--- src/rtl/mem_arbiter.sv ---
// mem_arbiter: single-port memory arbiter between instruction fetch and load/store ports.
// Define STARVE_GUARD_EN to force a fetch grant after STARVE_LIMIT consecutive fetch losses.
module mem_arbiter #(
    parameter int ADDR_WIDTH   = 32,
    parameter int DATA_WIDTH   = 32,
    parameter int MEM_LAT      = 1,
    parameter int STARVE_LIMIT = 4
) (
    input  logic                  clk_i,
    input  logic                  rst_n_i,
    input  logic                  if_req_i,
    input  logic [ADDR_WIDTH-1:0] if_addr_i,
    output logic                  if_gnt_o,
    output logic                  if_rvalid_o,
    output logic [DATA_WIDTH-1:0] if_rdata_o,
    input  logic                  dm_req_i,
    input  logic                  dm_we_i,
    input  logic [ADDR_WIDTH-1:0] dm_addr_i,
    input  logic [DATA_WIDTH-1:0] dm_wdata_i,
    output logic                  dm_gnt_o,
    output logic                  dm_rvalid_o,
    output logic [DATA_WIDTH-1:0] dm_rdata_o,
    output logic                  mem_en_o,
    output logic                  mem_we_o,
    output logic [ADDR_WIDTH-1:0] mem_addr_o,
    output logic [DATA_WIDTH-1:0] mem_wdata_o,
    input  logic [DATA_WIDTH-1:0] mem_rdata_i
);
    typedef enum logic [1:0] {IDLE, WAIT, RESP} state_t;
    state_t     state;
    logic       owner_dm;
    logic       owner_we;
    logic [1:0] lat_cnt;
    logic       arb;
    logic       force_if;
    logic       if_win;
    logic       dm_win;
    logic       resp;
`ifdef STARVE_GUARD_EN
    logic [3:0] starve_cnt;
    assign force_if = starve_cnt >= 4'(STARVE_LIMIT);
    always_ff @(posedge clk_i or negedge rst_n_i) begin
        if (!rst_n_i)
            starve_cnt <= '0;
        else if (if_win)
            starve_cnt <= '0;
        else if (arb && if_req_i)
            starve_cnt <= starve_cnt + 4'd1;
    end
`else
    assign force_if = 1'b0;
`endif
    // Gating with rst_n_i keeps the combinational grant path quiet while reset is held.
    assign arb         = rst_n_i && (state == IDLE || state == RESP);
    assign if_win      = arb && if_req_i && (force_if || !dm_req_i);
    assign dm_win      = arb && dm_req_i && !if_win;
    assign if_gnt_o    = if_win;
    assign dm_gnt_o    = dm_win;
    assign mem_en_o    = if_win || dm_win;
    assign mem_we_o    = dm_win && dm_we_i;
    assign mem_addr_o  = dm_win ? dm_addr_i : (if_win ? if_addr_i : '0);
    assign mem_wdata_o = mem_we_o ? dm_wdata_i : '0;
    assign resp        = rst_n_i && state == RESP;
    assign if_rvalid_o = resp && !owner_dm;
    assign dm_rvalid_o = resp && owner_dm;
    assign if_rdata_o  = if_rvalid_o ? mem_rdata_i : '0;
    assign dm_rdata_o  = (dm_rvalid_o && !owner_we) ? mem_rdata_i : '0;
    always_ff @(posedge clk_i or negedge rst_n_i) begin
        if (!rst_n_i) begin
            state    <= IDLE;
            owner_dm <= 1'b0;
            owner_we <= 1'b0;
            lat_cnt  <= '0;
        end else if (mem_en_o) begin
            owner_dm <= dm_win;
            owner_we <= mem_we_o;
            lat_cnt  <= 2'(MEM_LAT - 1);
            state    <= (MEM_LAT == 1) ? RESP : WAIT;
        end else if (state == WAIT) begin
            lat_cnt <= lat_cnt - 2'd1;
            state   <= (lat_cnt == 2'd1) ? RESP : WAIT;
        end else begin
            state <= IDLE;
        end
    end
endmodule
--- config.mk ---
export PLATFORM = asap7
export DESIGN_NAME = mem_arbiter
export DESIGN_NICKNAME = d
export VERILOG_FILES = /design/src/rtl/mem_arbiter.sv
export SDC_FILE = /design/constraint.sdc
export NUM_CORES = 1
export LEC_CHECK = 0
export BUFFER_PORTS_ARGS = -buffer_cell BUFx2_ASAP7_75t_R
export CAP_MARGIN = 20
export CORE_ASPECT_RATIO = 1.1
export CORE_MARGIN = 2.5
export CORE_UTILIZATION = 29
export CORNER = TC
export DETAILED_ROUTE_END_ITERATION = 10
export PLACE_DENSITY_LB_ADDON = 0.15
export RECOVER_POWER = 25
export SLEW_MARGIN = 10
export SYNTH_ARGS = -nofsm -noshare
export SYNTH_HDL_FRONTEND = slang
export SYNTH_SLANG_ARGS = --single-unit
--- constraint.sdc ---
# times in ps, capacitances in fF
create_clock -name clk_i -period 320 [get_ports clk_i]
set_input_delay 64 -clock clk_i [delete_from_list [all_inputs] [get_ports clk_i]]
set_output_delay 64 -clock clk_i [all_outputs]
set_load 3 [all_outputs]
Word-level counts from Yosys, hierarchy flattened. Index checks and enable logic that the tools add are counted.

Bits of input ports: 133. Bits in latches: 0. Flip-flop bits (word level): 6. Memories kept: 0. Word-level logic and storage cells: 36. ROM bits: 0. Bits in writable memories: 0. Output and inout port bits: 134.

Multiplexer cells: 10. Reductions and logical operators: 18. $lt $le $gt $ge: 0. Equality and inequality tests: 3. Bitwise gates (word level): 0. Div/mod/pow operators: 0. Multiply operators: 0. Shifts and indexed selects: 0. $add $sub $neg: 1.

Operators by type and width (count): $mux W32 (5); $logic_and A1 B1 Y1 (10); $mux W2 (5); $eq A2 B1 Y1 const B (2); $logic_not A1 Y1 (4); $eq A2 B2 Y1 const B (1); $logic_not A2 Y1 (1); $logic_or A1 B1 Y1 (2); $reduce_bool A2 Y1 (1); $sub A2 B1 Y2 const B (1).

Depth between registers and ports, before layout. Gate-level depths: netlist of the first run.

Depth in word-level cells: 9. Mapped depth: 5. Gate-level depth less buffers: 3.

Least setup slack after synthesis of the first run. OpenSTA, ideal clock, no wires.

Kind: register to output. From: register state[0]. To: output port dm_rdata_o[0]. Cell stages (with the launch flop): 6. Buffers on the path: 2. Required time: 256.0 ps. Arrival time: 212.7 ps. Setup slack: 43.3 ps. Cell sequence: DFFASRHQNx1 AND2x4 BUFx6f AND4x2 BUFx6f AND2x4.

Cells in the longest elaborated chain, start to end: 5.

RTL lines: start: declaration (RTL line 30) `state_t state;`; start signal: assignment (RTL line 78) `state <= (MEM_LAT == 1) ? RESP : WAIT;`; start signal: assignment (RTL line 81) `state <= (lat_cnt == 2'd1) ? RESP : WAIT;`; $eq A2 B2 Y1 (RTL line 63) `assign resp = rst_n_i && state == RESP;`; $logic_and A1 B1 Y1 (RTL line 63); $logic_and A1 B1 Y1 (RTL line 65) `assign dm_rvalid_o = resp && owner_dm;`; $logic_and A1 B1 Y1 (RTL line 67) `assign dm_rdata_o = (dm_rvalid_o && !owner_we) ? mem_rdata_i : '0;`; $mux W32 (RTL line 67); end: declaration (RTL line 22) `output logic [DATA_WIDTH-1:0] dm_rdata_o,`.

No other way between the ends.

Worst setup path in the final report of the first run.
From: register owner_dm. To: output port dm_rdata_o[24].

Cells in the longest elaborated chain, start to end: 3.

RTL lines: start: declaration (RTL line 31) `logic owner_dm;`; start signal: assignment (RTL line 75) `owner_dm <= dm_win;`; $logic_and A1 B1 Y1 (RTL line 65); $logic_and A1 B1 Y1 (RTL line 67); $mux W32 (RTL line 67).

No other way between the ends.

==> results of run 1 <==
cells in the mapped netlist:
master       count
BUFx3            6
OAI21x1          1
OR4x2            2
TIEHIx1          1
AO31x2           1
OR3x1            1
AND2x2          55
BUFx6f           4
AND2x4          11
AND3x4           1
OA211x2          1
DFFASRHQNx1      6
AND4x2           1
AO21x1           3
BUFx2           13
AO32x1          32
INVx1            8
NAND2x1          2
AND3x1          37
registers in the layout, summed over array words and instances (netlist names):
name      cells
owner_we      1
lat_cnt       2
owner_dm      1
state         2
cell type report:
type / instances / area (um^2) / share of cell area [%]
multi-input cells: 149 / 15.0 / 37.0
flip-flops and latches: 6 / 2.27 / 5.60
inverters: 8 / 0.350 / 0.861
repair buffers: 278 / 20.7 / 50.9
clock buffers: 3 / 0.219 / 0.538
tie cells: 6 / 0.262 / 0.646
well taps: 62 / 1.81 / 4.45
report_power, final:
| part | switching [uW] | total, uW | internal [uW] | leakage, uW |
|---|---|---|---|---|
| Combinational | 52.0 | 106 | 53.9 | 0.0437 |
| Sequential | 0.861 | 16.8 | 15.9 | 0.000939 |
| Clock | 7.60 | 17.1 | 9.48 | 0.000205 |
| Total | 60.4 | 140 | 79.3 | 0.0449 |
stage by stage:
stage	std cells	util [%]	cell area, um^2	worst slack [ps]
after floorplan	191	-	19.9	43.3
after global placement	506	61.6	40.1	23.8
after detailed placement	506	61.6	40.1	19.7
after CTS	510	62.1	40.4	0.908
after global routing	512	62.4	40.6	-2.17
final	512	62.4	40.6	6.47
worst register-to-register path, stage by stage (launching register included):
cell and delay (ps):
DFFASRHQNx1 60, BUFx2 29, AND3x1 29, BUFx6f 31
AND2x2 31, AO21x1 16
routing by layer:
metal  track usage (%)  vias to the layer above  part of all wire [%]  routed length, um
M2                13.8                     1475                    25                362
M6                   0                        0                     0                  0
M3                13.8                      367                    34                488
M5                9.76                        0                    20                285
M1                   -                     1199                     -                  -
M4                9.27                      164                    21                299
M7                   0                        -                     0                  0
kinds of logic after synthesis:
| group | Yosys count | synth area share, % |
|---|---|---|
| DFF | 6 | 11.6 |
| buffers and inverters | 31 | 12.2 |
| and+or+nand+nor | 110 | 53.3 |
| AOI/OAI and AO/OA | 38 | 22.7 |
| other | 1 | 0.223 |
how the worst min path moves through the flow:
stage	startpoint	end	slack (ps)	depth (start not counted)
2_1_floorplan	rst_n_i	lat_cnt[0]	43	0
3_3_place_gp	owner_we	owner_we	74	2
3_5_place_dp	owner_we	owner_we	73	2
4_1_cts	rst_n_i	owner_we	38	2
5_1_grt	rst_n_i	state[0]	42	2
6_report	rst_n_i	state[1]	42	2
repair_timing:
| action | CTS | global route |
|---|---|---|
| setup buffers | 1 | 1 |
| cloned | 0 | 1 |
| setup endpoints to repair | 52 | 53 |
| gates resized for setup | 0 | 4 |
| hold buffers | 0 | 0 |
| endpoints found under the hold margin | 0 | 0 |
| pin swaps | 0 | 0 |
==> results.md, run 1 <==
* Status: complete, no violations
* Detailed placer's ending HPWL at 1300 um
* Syn_area_per_cell at 0.106 um^2
* Number of distinct library cells after synthesis at 19
* Post-Synthesis Cell Area at 19.7 um^2
* Pwr dens at 3440 nW/um^2
* Port bufs at 266
* Routability Congestion at 0.589
* First-pass GRT wire length at 1940 um
* Register area share after synthesis at 11.6%
* Max Cap Viol at 0
* P_leak at 0.0449 uW
* Via/cell ratio at 6.26
* GRT Total Usage at 9.14%
* Synth top area share at 24.5%
* I/O pins at 267
* Arrival time worst endpoint at 250 ps
* Required time of the critical path at 256 ps
* Final Net Count at 585
* Layout area overhead at 107%
* Worst reg-to-reg path cell count at 5
* Final slew viol count at 0
* H-tree Lvls at 1
* DIE WIDTH at 12.8 um
* Synth top area cells: AND2x2 24%, AO32x1 19%, AND3x1 16%
* Antenna diodes at 0
* Delay-heaviest family, CP: buffers and inverters
* Clock latency on the worst-skew pair at 36 ps
* Warnings, synthesis at 1
* Critical path's slowest cell: DFFASRHQNx1
* Fillers at 413
* Fraction of layout cells with a size suffix above 1 at 78.7%
* WHS at 42.4 ps
* DRT iter0 DRCs at 141
* CP Capture Point: dm_rdata_o[24]
* Pre-antenna DRT Iters at 4
* Syn Inst Count at 186
* Worst-margin pin slew at 108 ps
* Clk slew on worst S/H paths at 12 ps
* Commonest non-fill, non-tap cell in the layout: BUFx2
* R2r startpoint: state[0]
* Crit path from: owner_dm
* Rows at 31
* Slew margin rel. at 66.1%
* Die Y at 13.6 um
* Grt ovf at 0
* Levels on crit path at 5
* RSZ-0062 raised after global routing: true
* Buf/Inv on CP at 3
* DR vias at 3205
* DIE AREA at 175 um^2
* Clk_skew at 1.51 ps
* Setup crit end kind: output pin
* Startpoint types: register
* Reg-to-Reg End: owner_we
* Clock Sinks at 6
* Synth area leader: AND2x2
* CP max stage delay at 69 ps
* WL per Instance at 2.80 um
* Final Critical Period at 314 ps
* Fin. Hold Viols at 0
* VDD IR max at 764 uV
* Final Total Pwr at 140 uW
* Vias in the first global route at 2988
* Crit Path Max Fanout at 12
* Ratio of final minimum period to clock period at 98.0%
* Largest net degree at the start of global routing at 36
* Total wire length at 1440 um
* Initial Util at 30.2%
* Crit path cell chain: INVx1 -> AND4x2 -> BUFx6f -> AND2x4 -> BUFx2
* Setup total negative slack at 0 ps
* HP Class: in2async
* CP Class: reg2out
* CTS max path bufs at 2
* Core area at 65.1 um^2
* Max Clk Rate at 3.19 GHz
* CTS Root Cell: BUFx2
* DR DRC count at 0
* CTS tree: done
* Most frequent cells in the layout: 268 x BUFx2, 55 x AND2x2, 37 x AND3x1
* R2r setup slk at 106 ps
* Final setup vio count at 0
* Synthesis-stage register bit count at 6
* Antenna viol nets, final at 0
* Num CTS Buffers at 3
Note: power is estimated with default switching activity, not from simulation.
==> run 2, diff against run 1 <==
==> constraint.sdc (replaced) <==
# times in ps, capacitances in fF
create_clock -name clk_i -period 320 [get_ports clk_i]
set_input_delay 32 -clock clk_i [delete_from_list [all_inputs] [get_ports clk_i]]
set_output_delay 32 -clock clk_i [all_outputs]
set_load 3 [all_outputs]
==> results.md, run 2 (synthesis results as in run 1) <==
* Delay-heaviest family, CP: flip-flops
* Final setup margin at 13.4 ps
* I/O pins at 267
* Final Critical Period at 307 ps
* R2r setup slk at 80 ps
* Initial Util at 30.2%
* WL per Instance at 2.81 um
* DR WL M4 at 291 um
* Final Total Pwr at 136 uW
* Status: complete, no violations
* # resized after CTS at 0
* GRT M4 Usage at 8.77%
* M2 WL at 359 um
* CTS max path bufs at 2
* Routability Congestion at 0.575
* Fin. Hold Viols at 0
* Num CTS Buffers at 3
* Ratio of final minimum period to clock period at 95.8%
* First-pass GRT wire length at 1930 um
* RSZ-0062 raised after global routing: false
* Crit Path Max Fanout at 33
* Commonest non-fill, non-tap cell in the layout: BUFx2
* Fin cells at 505
* Setup total negative slack at 0 ps
* Clk slew on worst S/H paths at 12 ps
* Switch Pwr at 59.2 uW
* Switching share of power at 43.4%
* Via/cell ratio at 6.16
* Setup crit end kind: output pin
* CTS tree: done
* DIE WIDTH at 12.8 um
* Arrival time worst endpoint at 275 ps
* Core area at 65.1 um^2
* Comb pwr share at 75.5%
* Final slew viol count at 0
* Clock latency on the worst-skew pair at 35 ps
* Buf/Inv on CP at 2
* CP Class: reg2out
* Worst-margin pin slew at 118 ps
* Fillers at 412
* Final Net Count at 578
* HP Class: in2async
* Port bufs at 266
* Pre-antenna DRT Iters at 3
* R2r startpoint: state[0]
* Grt M2 use at 13.5%
* Antenna viol nets, final at 0
* Worst reg-to-reg path cell count at 4
* Clock share of power at 12.2%
* Reg-to-Reg End: owner_we
* Pwr dens at 3430 nW/um^2
* CTS Root Cell: BUFx2
* M3 Usage GRT at 14.8%
* Slew margin rel. at 63.1%
* Largest regs: lat_cnt x2, state x2
* Rows at 31
* Pre-CTS setup slack at 56.6 ps
* DR DRC count at 0
* Part of the power in registers at 12.3%
* P_leak at 0.0432 uW
* Total wire length at 1420 um
* Largest net degree at the start of global routing at 36
* Internal cell power at 77.1 uW
* Startpoint types: register
* Critical path's slowest cell: DFFASRHQNx1
* CP max stage delay at 74 ps
* Final setup vio count at 0
* Busiest grt layer: M3
* DIE AREA at 175 um^2
* Grt ovf at 0
* Max Cap Viol at 0
* Hold buffers post-CTS at 1
* DR vias at 3111
* Detailed placer's ending HPWL at 1280 um
* Most frequent cells in the layout: 271 x BUFx2, 56 x AND2x2, 37 x AND3x1
* H-tree Lvls at 1
* DRT iter0 DRCs at 168
* Layout area overhead at 102%
* VDD IR max at 1040 uV
* Crit path cell chain: AND2x2 -> AND3x1 -> BUFx3 -> AO32x1 -> BUFx2
* Placed Cells at 501
* Die Y at 13.6 um
* Post-CTS Setup Inserts at 0
* Layout Utilization at 61.0%
* GRT Total Usage at 9.03%
* Max Clk Rate at 3.26 GHz
* Vias in the first global route at 2982
* Clock Sinks at 6
* Required time of the critical path at 288 ps
* Routed length on M3 at 511 um
* Antenna diodes at 0
* Fraction of layout cells with a size suffix above 1 at 78.3%
* Clk_skew at 1.62 ps
## run 2: cell types whose count changed in the layout (fill, tap and decap cells not counted)
| cell | change |
|---|---|
| BUFx3 | -6 |
| BUFx6f | -3 |
| BUFx2 | +3 |
| AND2x2 | +1 |
| AND2x4 | -1 |
| AND3x2 | -1 |
## run 2: worst max-delay path by stage
stage / startpoint / end / slack, ps / cells past startpoint
floorplan: state[0] / dm_rdata_o[0] / 75 / 5
global placement: state[1] / dm_rdata_o[27] / 59 / 5
detailed placement: state[1] / dm_rdata_o[25] / 57 / 5
CTS: state[1] / dm_rdata_o[25] / 17 / 5
global route: state[0] / mem_addr_o[3] / 4 / 5
finish: state[0] / mem_addr_o[30] / 13 / 5
## run 2: layout make-up
cell class              instances  area (um^2)  area share [%]
repair buffers                272         19.9            50.2
multi-input cells             148         14.9            37.4
flip-flops and latches          6         2.27            5.72
well taps                      62         1.81            4.55
inverters                       8        0.350           0.881
tie cells                       6        0.262           0.661
clock buffers                   3        0.219           0.550
## run 2: power groups by stage
stage	Clock, uW	Sequential, uW	Combinational [uW]
floorplan	0	16.9	53.3
global placement	0	17.0	103
detailed placement	0	17.1	104
CTS	17.0	16.8	104
global route	17.9	16.9	108
finish	16.6	16.8	103
## run 2: per-stage QoR
step	area [um^2]	hold WS [ps]
finish	39.7	9.60
global route	39.7	7.73
CTS	39.8	8.35
detailed placement	39.5	31.7
global placement	39.5	31.3
floorplan	19.9	10.8
## run 2: per-layer routing
metal / part of all wire (%) / vias to the layer above
M7: 0 / -
M2: 25 / 1430
M5: 18 / 0
M6: 0 / 0
M4: 20 / 158
M1: - / 1183
M3: 36 / 340
==> run 3, diff against run 2 <==
- CTS_CLUSTER_DIAMETER: not set -> 50
- RECOVER_POWER: 25 -> not set
==> results.md, run 3 (synthesis results as in run 1) <==
* Grt ovf at 0
* HP Class: in2async
* Clock latency on the worst-skew pair at 35 ps
* Switching share of power at 43.4%
* Fraction of layout cells with a size suffix above 1 at 78.3%
* Port bufs at 266
* First-pass GRT wire length at 1930 um
* RSZ-0062 raised after global routing: false
* CP max stage delay at 76 ps
* Ratio of final minimum period to clock period at 95.1%
* Switch Pwr at 59.2 uW
* Largest net degree at the start of global routing at 36
* Commonest non-fill, non-tap cell in the layout: BUFx2
* Placed Cells at 501
* H-tree Lvls at 1
* I/O pins at 267
* DIE WIDTH at 12.8 um
* Slew margin rel. at 66.3%
* Pwr dens at 3430 nW/um^2
* Final Total Pwr at 137 uW
* Worst-margin pin slew at 108 ps
* Max Clk Rate at 3.29 GHz
* Startpoint types: register
* Layout area overhead at 103%
* GRT Total Usage at 9.03%
* Setup crit end kind: output pin
* M2 WL at 361 um
* Crit path cell chain: AND2x4 -> AND3x1 -> BUFx3 -> AO32x1 -> BUFx2
* Setup total negative slack at 0 ps
* Clk slew on worst S/H paths at 12 ps
* Initial Util at 30.2%
* Final Critical Period at 304 ps
* Routability Congestion at 0.575
* Status: complete, no violations
* Required time of the critical path at 288 ps
* CTS tree: done
* Largest regs: lat_cnt x2, state x2
* Clock share of power at 12.2%
* Routed length on M3 at 511 um
* Core area at 65.1 um^2
* Antenna viol nets, final at 0
* VDD IR max at 1040 uV
* Total wire length at 1420 um
* Final setup vio count at 0
* Detailed placer's ending HPWL at 1280 um
* Final Net Count at 578
* CTS max path bufs at 2
* # resized after CTS at 0
* Delay-heaviest family, CP: flip-flops
* Clock Sinks at 6
* Antenna diodes at 0
* Fin cells at 505
* Most frequent cells in the layout: 270 x BUFx2, 55 x AND2x2, 37 x AND3x1
* CTS Root Cell: BUFx2
* Internal cell power at 77.3 uW
* Final slew viol count at 0
* Max Cap Viol at 0
* DIE AREA at 175 um^2
* WL per Instance at 2.81 um
* P_leak at 0.0433 uW
* CP Class: reg2out
* Die Y at 13.6 um
* DR vias at 3109
* Critical path's slowest cell: DFFASRHQNx1
* Buf/Inv on CP at 2
* Via/cell ratio at 6.16
* Arrival time worst endpoint at 272 ps
* Pre-antenna DRT Iters at 4
* Num CTS Buffers at 3
* DRT iter0 DRCs at 164
* Part of the power in registers at 12.3%
* DR WL M4 at 289 um
* DR DRC count at 0
* Clk_skew at 1.62 ps
* Rows at 31
* Vias in the first global route at 2982
* Crit Path Max Fanout at 33
* Fin. Hold Viols at 0
* Comb pwr share at 75.5%
==> run 3: cell count changes in the layout (fill, tap and decap cells not counted) <==
cell / change
AND2x2: -1
AND2x4: +1
BUFx2: -1
BUFx3: +1
==> run 3: final timing paths <==
check | slack [ps] | to | cells after the start | start
worst max-delay path | 16 | mem_addr_o[30] | 5 | state[0]
worst min-delay path | 10 | state[0] | 2 | rst_n_i
worst max register to register | 86 | lat_cnt[0] | 4 | state[0]
worst min register to register | 75 | owner_we | 2 | owner_we
max in group asynchronous | 297 | state[1] | 2 | rst_n_i
min in group clk_i | 29 | owner_dm | 3 | if_req_i
==> run 3: stage by stage <==
step | worst slack [ps] | area [um^2] | hold slack, ps | util (%)
CTS | 16.5 | 39.8 | 8.35 | 61.2
finish | 15.8 | 39.8 | 10.2 | 61.2
floorplan | 75.3 | 19.9 | 10.8 | -
global placement | 59.2 | 39.5 | 31.3 | 60.7
global route | 5.02 | 39.8 | 8.22 | 61.2
detailed placement | 56.6 | 39.5 | 31.7 | 60.7
==> run 3: cell type report <==
class / instances / area (um^2)
Tie cell: 6 / 0.262
Multi-Input combinational cell: 148 / 14.9
Inverter: 8 / 0.350
Timing Repair Buffer: 272 / 20.0
Clock buffer: 3 / 0.219
Tap cell: 62 / 1.81
Fill cell: 412 / 25.3
Sequential cell: 6 / 2.27
==> run 3: power groups by stage <==
stage	logic, uW	clock network, uW	registers [uW]
final	103	16.6	16.8
after global routing	108	17.9	16.9
after CTS	104	17.0	16.8
after floorplan	53.3	0	16.9
after global placement	103	0	17.0
after detailed placement	104	0	17.1
==> run 3: repair_timing <==
item,in CTS,in global routing
setup buffers,0,0
hold buffers,1,0
endpoints found under the hold margin,6,0
==> run 3: layer usage <==
metal	vias to the layer above	share of wire [%]	GRT usage, %
M1	1183	-	-
M3	350	36	14.8
M5	0	18	8.61
M2	1420	25	13.5
M7	-	0	0
M6	0	0	0
M4	156	20	8.77
